## src/rtl/mem_data_interface.sv

```systemverilog
// Memory-side data path stage: holds MAR/MDR, drives the RAM request/ack
// handshake with wait states and a timeout, and presents MDR to the bus mux.
// All state changes on the falling edge of clock; clear is an asynchronous,
// active-low reset.
module mem_data_interface #(
   parameter int DATA_WIDTH = 32,
   parameter int ADDR_WIDTH = 9,
   parameter int TIMEOUT    = 15
) (
   input  logic                  clock,
   input  logic                  clear,
   input  logic [DATA_WIDTH-1:0] BusMuxOut,
   input  logic                  MARin,
   input  logic                  MDRin,
   input  logic                  Read,
   input  logic                  Write,
   input  logic [DATA_WIDTH-1:0] mem_rdata,
   input  logic                  mem_ack,
   output logic                  mem_req,
   output logic                  mem_we,
   output logic [ADDR_WIDTH-1:0] mem_addr,
   output logic [DATA_WIDTH-1:0] mem_wdata,
   output logic [DATA_WIDTH-1:0] BusMuxInMDR,
   output logic                  busy,
   output logic                  done,
   output logic                  err
);

   // Counter must be able to hold the value TIMEOUT itself.
   localparam int CW = (TIMEOUT < 2) ? 1 : $clog2(TIMEOUT + 1);
   localparam logic [CW-1:0] CNT_MAX = CW'(TIMEOUT);

   typedef enum logic [1:0] {
      IDLE    = 2'd0,
      RD_WAIT = 2'd1,
      WR_WAIT = 2'd2,
      DONE    = 2'd3
   } state_t;

   state_t                state_reg, state_next;
   logic [ADDR_WIDTH-1:0] mar_reg,   mar_next;
   logic [DATA_WIDTH-1:0] mdr_reg,   mdr_next;
   logic [CW-1:0]         cnt_reg,   cnt_next;
   logic                  err_reg,   err_next;

   // State and datapath registers, falling-edge, async active-low clear.
   always_ff @(negedge clock or negedge clear) begin
      if (!clear) begin
         state_reg <= IDLE;
         mar_reg   <= '0;
         mdr_reg   <= '0;
         cnt_reg   <= '0;
         err_reg   <= 1'b0;
      end else begin
         state_reg <= state_next;
         mar_reg   <= mar_next;
         mdr_reg   <= mdr_next;
         cnt_reg   <= cnt_next;
         err_reg   <= err_next;
      end
   end

   // Next-state logic: register loads only in IDLE so address and write data
   // stay frozen for the whole handshake; ack beats timeout on the same edge.
   always_comb begin
      state_next = state_reg;
      mar_next   = mar_reg;
      mdr_next   = mdr_reg;
      cnt_next   = cnt_reg;
      err_next   = err_reg;
      case (state_reg)
         IDLE: begin
            if (MARin) mar_next = BusMuxOut[ADDR_WIDTH-1:0];
            if (MDRin) mdr_next = BusMuxOut;
            if (Read) begin
               state_next = RD_WAIT;
               cnt_next   = '0;
               err_next   = 1'b0;
            end else if (Write) begin
               state_next = WR_WAIT;
               cnt_next   = '0;
               err_next   = 1'b0;
            end
         end
         RD_WAIT, WR_WAIT: begin
            if (mem_ack) begin
               state_next = DONE;
               if (state_reg == RD_WAIT) mdr_next = mem_rdata;
            end else if (cnt_reg == CNT_MAX) begin
               state_next = DONE;
               err_next   = 1'b1;
            end else begin
               cnt_next = cnt_reg + CW'(1);
            end
         end
         DONE:    state_next = IDLE;
         default: state_next = IDLE;
      endcase
   end

   // Outputs decoded purely from registered state.
   assign mem_req     = (state_reg == RD_WAIT) || (state_reg == WR_WAIT);
   assign mem_we      = (state_reg == WR_WAIT);
   assign done        = (state_reg == DONE);
   assign busy        = (state_reg != IDLE);
   assign err         = err_reg;
   assign mem_addr    = mar_reg;
   assign mem_wdata   = mdr_reg;
   assign BusMuxInMDR = mdr_reg;

endmodule

```

## config.mk

```make
export PLATFORM = ihp-sg13g2
export DESIGN_NAME = mem_data_interface
export DESIGN_NICKNAME = d
export VERILOG_FILES = /design/src/rtl/mem_data_interface.sv
export SDC_FILE = /design/constraint.sdc
export NUM_CORES = 1
export LEC_CHECK = 0
export ABC_CLOCK_PERIOD_IN_PS = 2610
export BUFFER_PORTS_ARGS = -buffer_cell sg13g2_buf_2
export CAP_MARGIN = 5
export CORE_MARGIN = 17
export CORE_UTILIZATION = 30
export CTS_BUF_LIST = sg13g2_buf_16
export CTS_CLUSTER_DIAMETER = 30
export DETAILED_ROUTE_END_ITERATION = 16
export SYNTH_ARGS = -nofsm -noshare
export SYNTH_HDL_FRONTEND = slang
export SYNTH_SLANG_ARGS = --single-unit
export TNS_END_PERCENT = 30
```

## constraint.sdc

```tcl
create_clock -name clock -period 2.61 [get_ports clock]
set_clock_uncertainty 0.15 [all_clocks]
set_input_delay 0.3915 -clock clock [delete_from_list [all_inputs] [get_ports clock]]
set_output_delay 0.3915 -clock clock [all_outputs]
set_load 0.02 [all_outputs]
```

==> results.yml <==
clock_network:
  clock_latency_ns: 0.19
  htreeDepth: 3
  cts_root_buf: "buf_16"
  cts_tree: "done"
  cts_hold_buffers: 0
  clock-sinks: 48
  cts_buffers: 9
  path_clk_slew_ns: 0.02
  cts_buffer_depth: 2
setup_path:
  crit_type: "reg2out"
  worstPathMaxFanout: 5
  arrival_ns: 2.03
  startpoint_type: "register"
  cp-end-kind: "primary output"
  r2r_slack_ns: 1.17
  worst_ep_required_time_ns: 2.07
route:
  wl_per_cell_um: 24.3
  drt_iter0_markers: 77
  metal4_length_um: 129
  via_per_inst: 4.92
  routed_wirelength_um: 11500
  metal3_length_um: 5080
  drtPass1Iterations: 4
  wl_metal2_um: 6320
  drcViolationCount: 0
  antenna_left: 0
  via_count: 2330
cells_and_area:
  final_common_cell: "buf_2"
  utilization_pct: 43.9
  largest_reg_flops: 32
  final_area_mm2: 0.00658
  final_cell_mix: "buf_2, inv_1, dfrbpq_1, o21ai_1, and2_1"
  drive_gt1_share_pct: 43.5
  fillers: 929
  n_antenna_cell: 0
  synthToLayoutAreaGrowth_pct: 41.6
  fin_nets: 547
global_routing:
  grt_antenna_before_repair: 0
  grt-ovfl-total: 0
  grt_usage_pct: 6.11
  grt_max_degree: 9
  grt_pass1_wl_um: 17300
  grt_pass1_vias: 2434
power:
  clockPowerShare_pct: 19.9
  combPwrFrac_pct: 42.8
  netSwitchingPower_w: 0.00158
  seq_power_share_pct: 37.3
  leakage_nw: 572
  switching_share_pct: 35.8
  p_int_w: 0.00282
  power_w: 0.00440
  cellPowerDensity_mw_per_mm2: 669
  vdd_ir_drop_max_mv: 9.46
synthesis:
  synth_seq_area_share_pct: 50.6
  ys_types: 24
  syn_avg_cell_area_um2: 16.8
  ys_ff_latch: 48
  yosysTopAreaCell: "dfrbpq_1"
  syn-instance-count: 277
  syn_nets: 348
  ys_warn_count: 1
  syn_area_mm2: 0.00464
  synth_area_leaders: "dfrbpq_1, a21oi_2, o21ai_1"
  yosysTopAreaCellShare_pct: 50.6
  synth_flop_cell: "dfrbpq_1"
timing:
  drv_slew: 0
  tns_ns: 0
  rsz0062_at_grt: "yes"
  hold_violations: 0
  slew_headroom_pct: 89.6
  drv_fanout: 0
  setup_violations: 0
  worst_slew_pin_slew_ns: 0.261
floorplan:
  coreArea_mm2: 0.0150
  die_height_um: 158
  num_rows: 32
  die_w_um: 158
  start_util_pct: 31.0
  io_pins: 149
  tap_cells: 0
  die_area_mm2: 0.0251
placement:
  post-dp-hpwl_um: 9730
  gp_congestion: 0.598
  io_buffers: 148
  placed_area_mm2: 0.00589
min_path:
  holdCritPathClass: "reg2reg"
flow_run:
  drv_cap: 0
outcome:
  outcome: "complete, no violations"
metal layers:
layer	GRT usage [%]	up-vias	share of wire (%)
Metal5	0	-	0
Metal4	0	0	1.1
Metal3	9.71	23	44
Metal2	15.4	986	55
Metal1	-	1321	-
stage by stage:
stage,worst slack (ns),hold WS (ns),instances
after floorplan,-0.0651,0.133,277
after global placement,0.0203,0.136,417
after detailed placement,-0.000964,0.138,417
after CTS,0.0234,0.146,474
after global routing,-0.000206,0.161,474
final,0.0419,0.142,474
critical path: stages (launching register included):
cell and delay (ns):
dfrbpq_2 0.21, xnor2_1 0.10, buf_2 0.11, inv_4 0.03, buf_4 0.08
power by group through the flow:
stage                     registers, W  logic (W)  clock network [W]
after floorplan                0.00177    0.00127          0.0000800
after global placement         0.00164    0.00187          0.0000800
after detailed placement       0.00165    0.00189          0.0000800
after CTS                      0.00165    0.00191           0.000881
after global routing           0.00168    0.00206           0.000953
final                          0.00164    0.00188           0.000876
repair_timing:
item,in CTS,in global routing
setup buffers,1,0
setup endpoints to repair,1,2
gates resized for setup,1,3
pin swaps,1,0
layout make-up:
type / count / area [um2] / area share, %
Clock inverter: 48 / 261 / 3.97
Multi-Input combinational cell: 171 / 1750 / 26.7
Sequential cell: 48 / 2360 / 35.8
Timing Repair Buffer: 188 / 1740 / 26.4
Inverter: 10 / 59.9 / 0.911
Clock buffer: 9 / 408 / 6.21
Yosys cell counts (2+ instances only):
cell type and number:
o21ai_1 38, inv_1 10, a22oi_1 3, buf_1 40, mux2_1 9, a21oi_1 8
nand2b_1 3, nand2_1 35, nand3_1 2, buf_8 6, a21oi_2 27, and2_1 37
dfrbpq_1 48
final timing paths:
path	startpoint	end	cells past startpoint
worst min-delay path	BusMuxInMDR[23]	BusMuxInMDR[23]	2
worst max-delay path	state_reg[1]	mem_req	4
min in group asynchronous	clear	BusMuxInMDR[2]	2
worst min register to register	BusMuxInMDR[23]	BusMuxInMDR[23]	2
max in group asynchronous	clear	BusMuxInMDR[30]	3
worst max register to register	state_reg[1]	BusMuxInMDR[1]	7
cells by family (layout without fill, tap and decap cells):
group                     count (synthesis)  count (layout)  synth area share [%]
AOI/OAI and AO/OA                        77              77                  18.4
buffers and inverters                    58             255                  11.7
and+or+nand+nor                          83              83                  15.0
DFF                                      48              48                  50.6
xor gates and xnor gates                  1               1                 0.313
muxes                                    10              10                  3.95
Power figures use the tool's default switching activity.
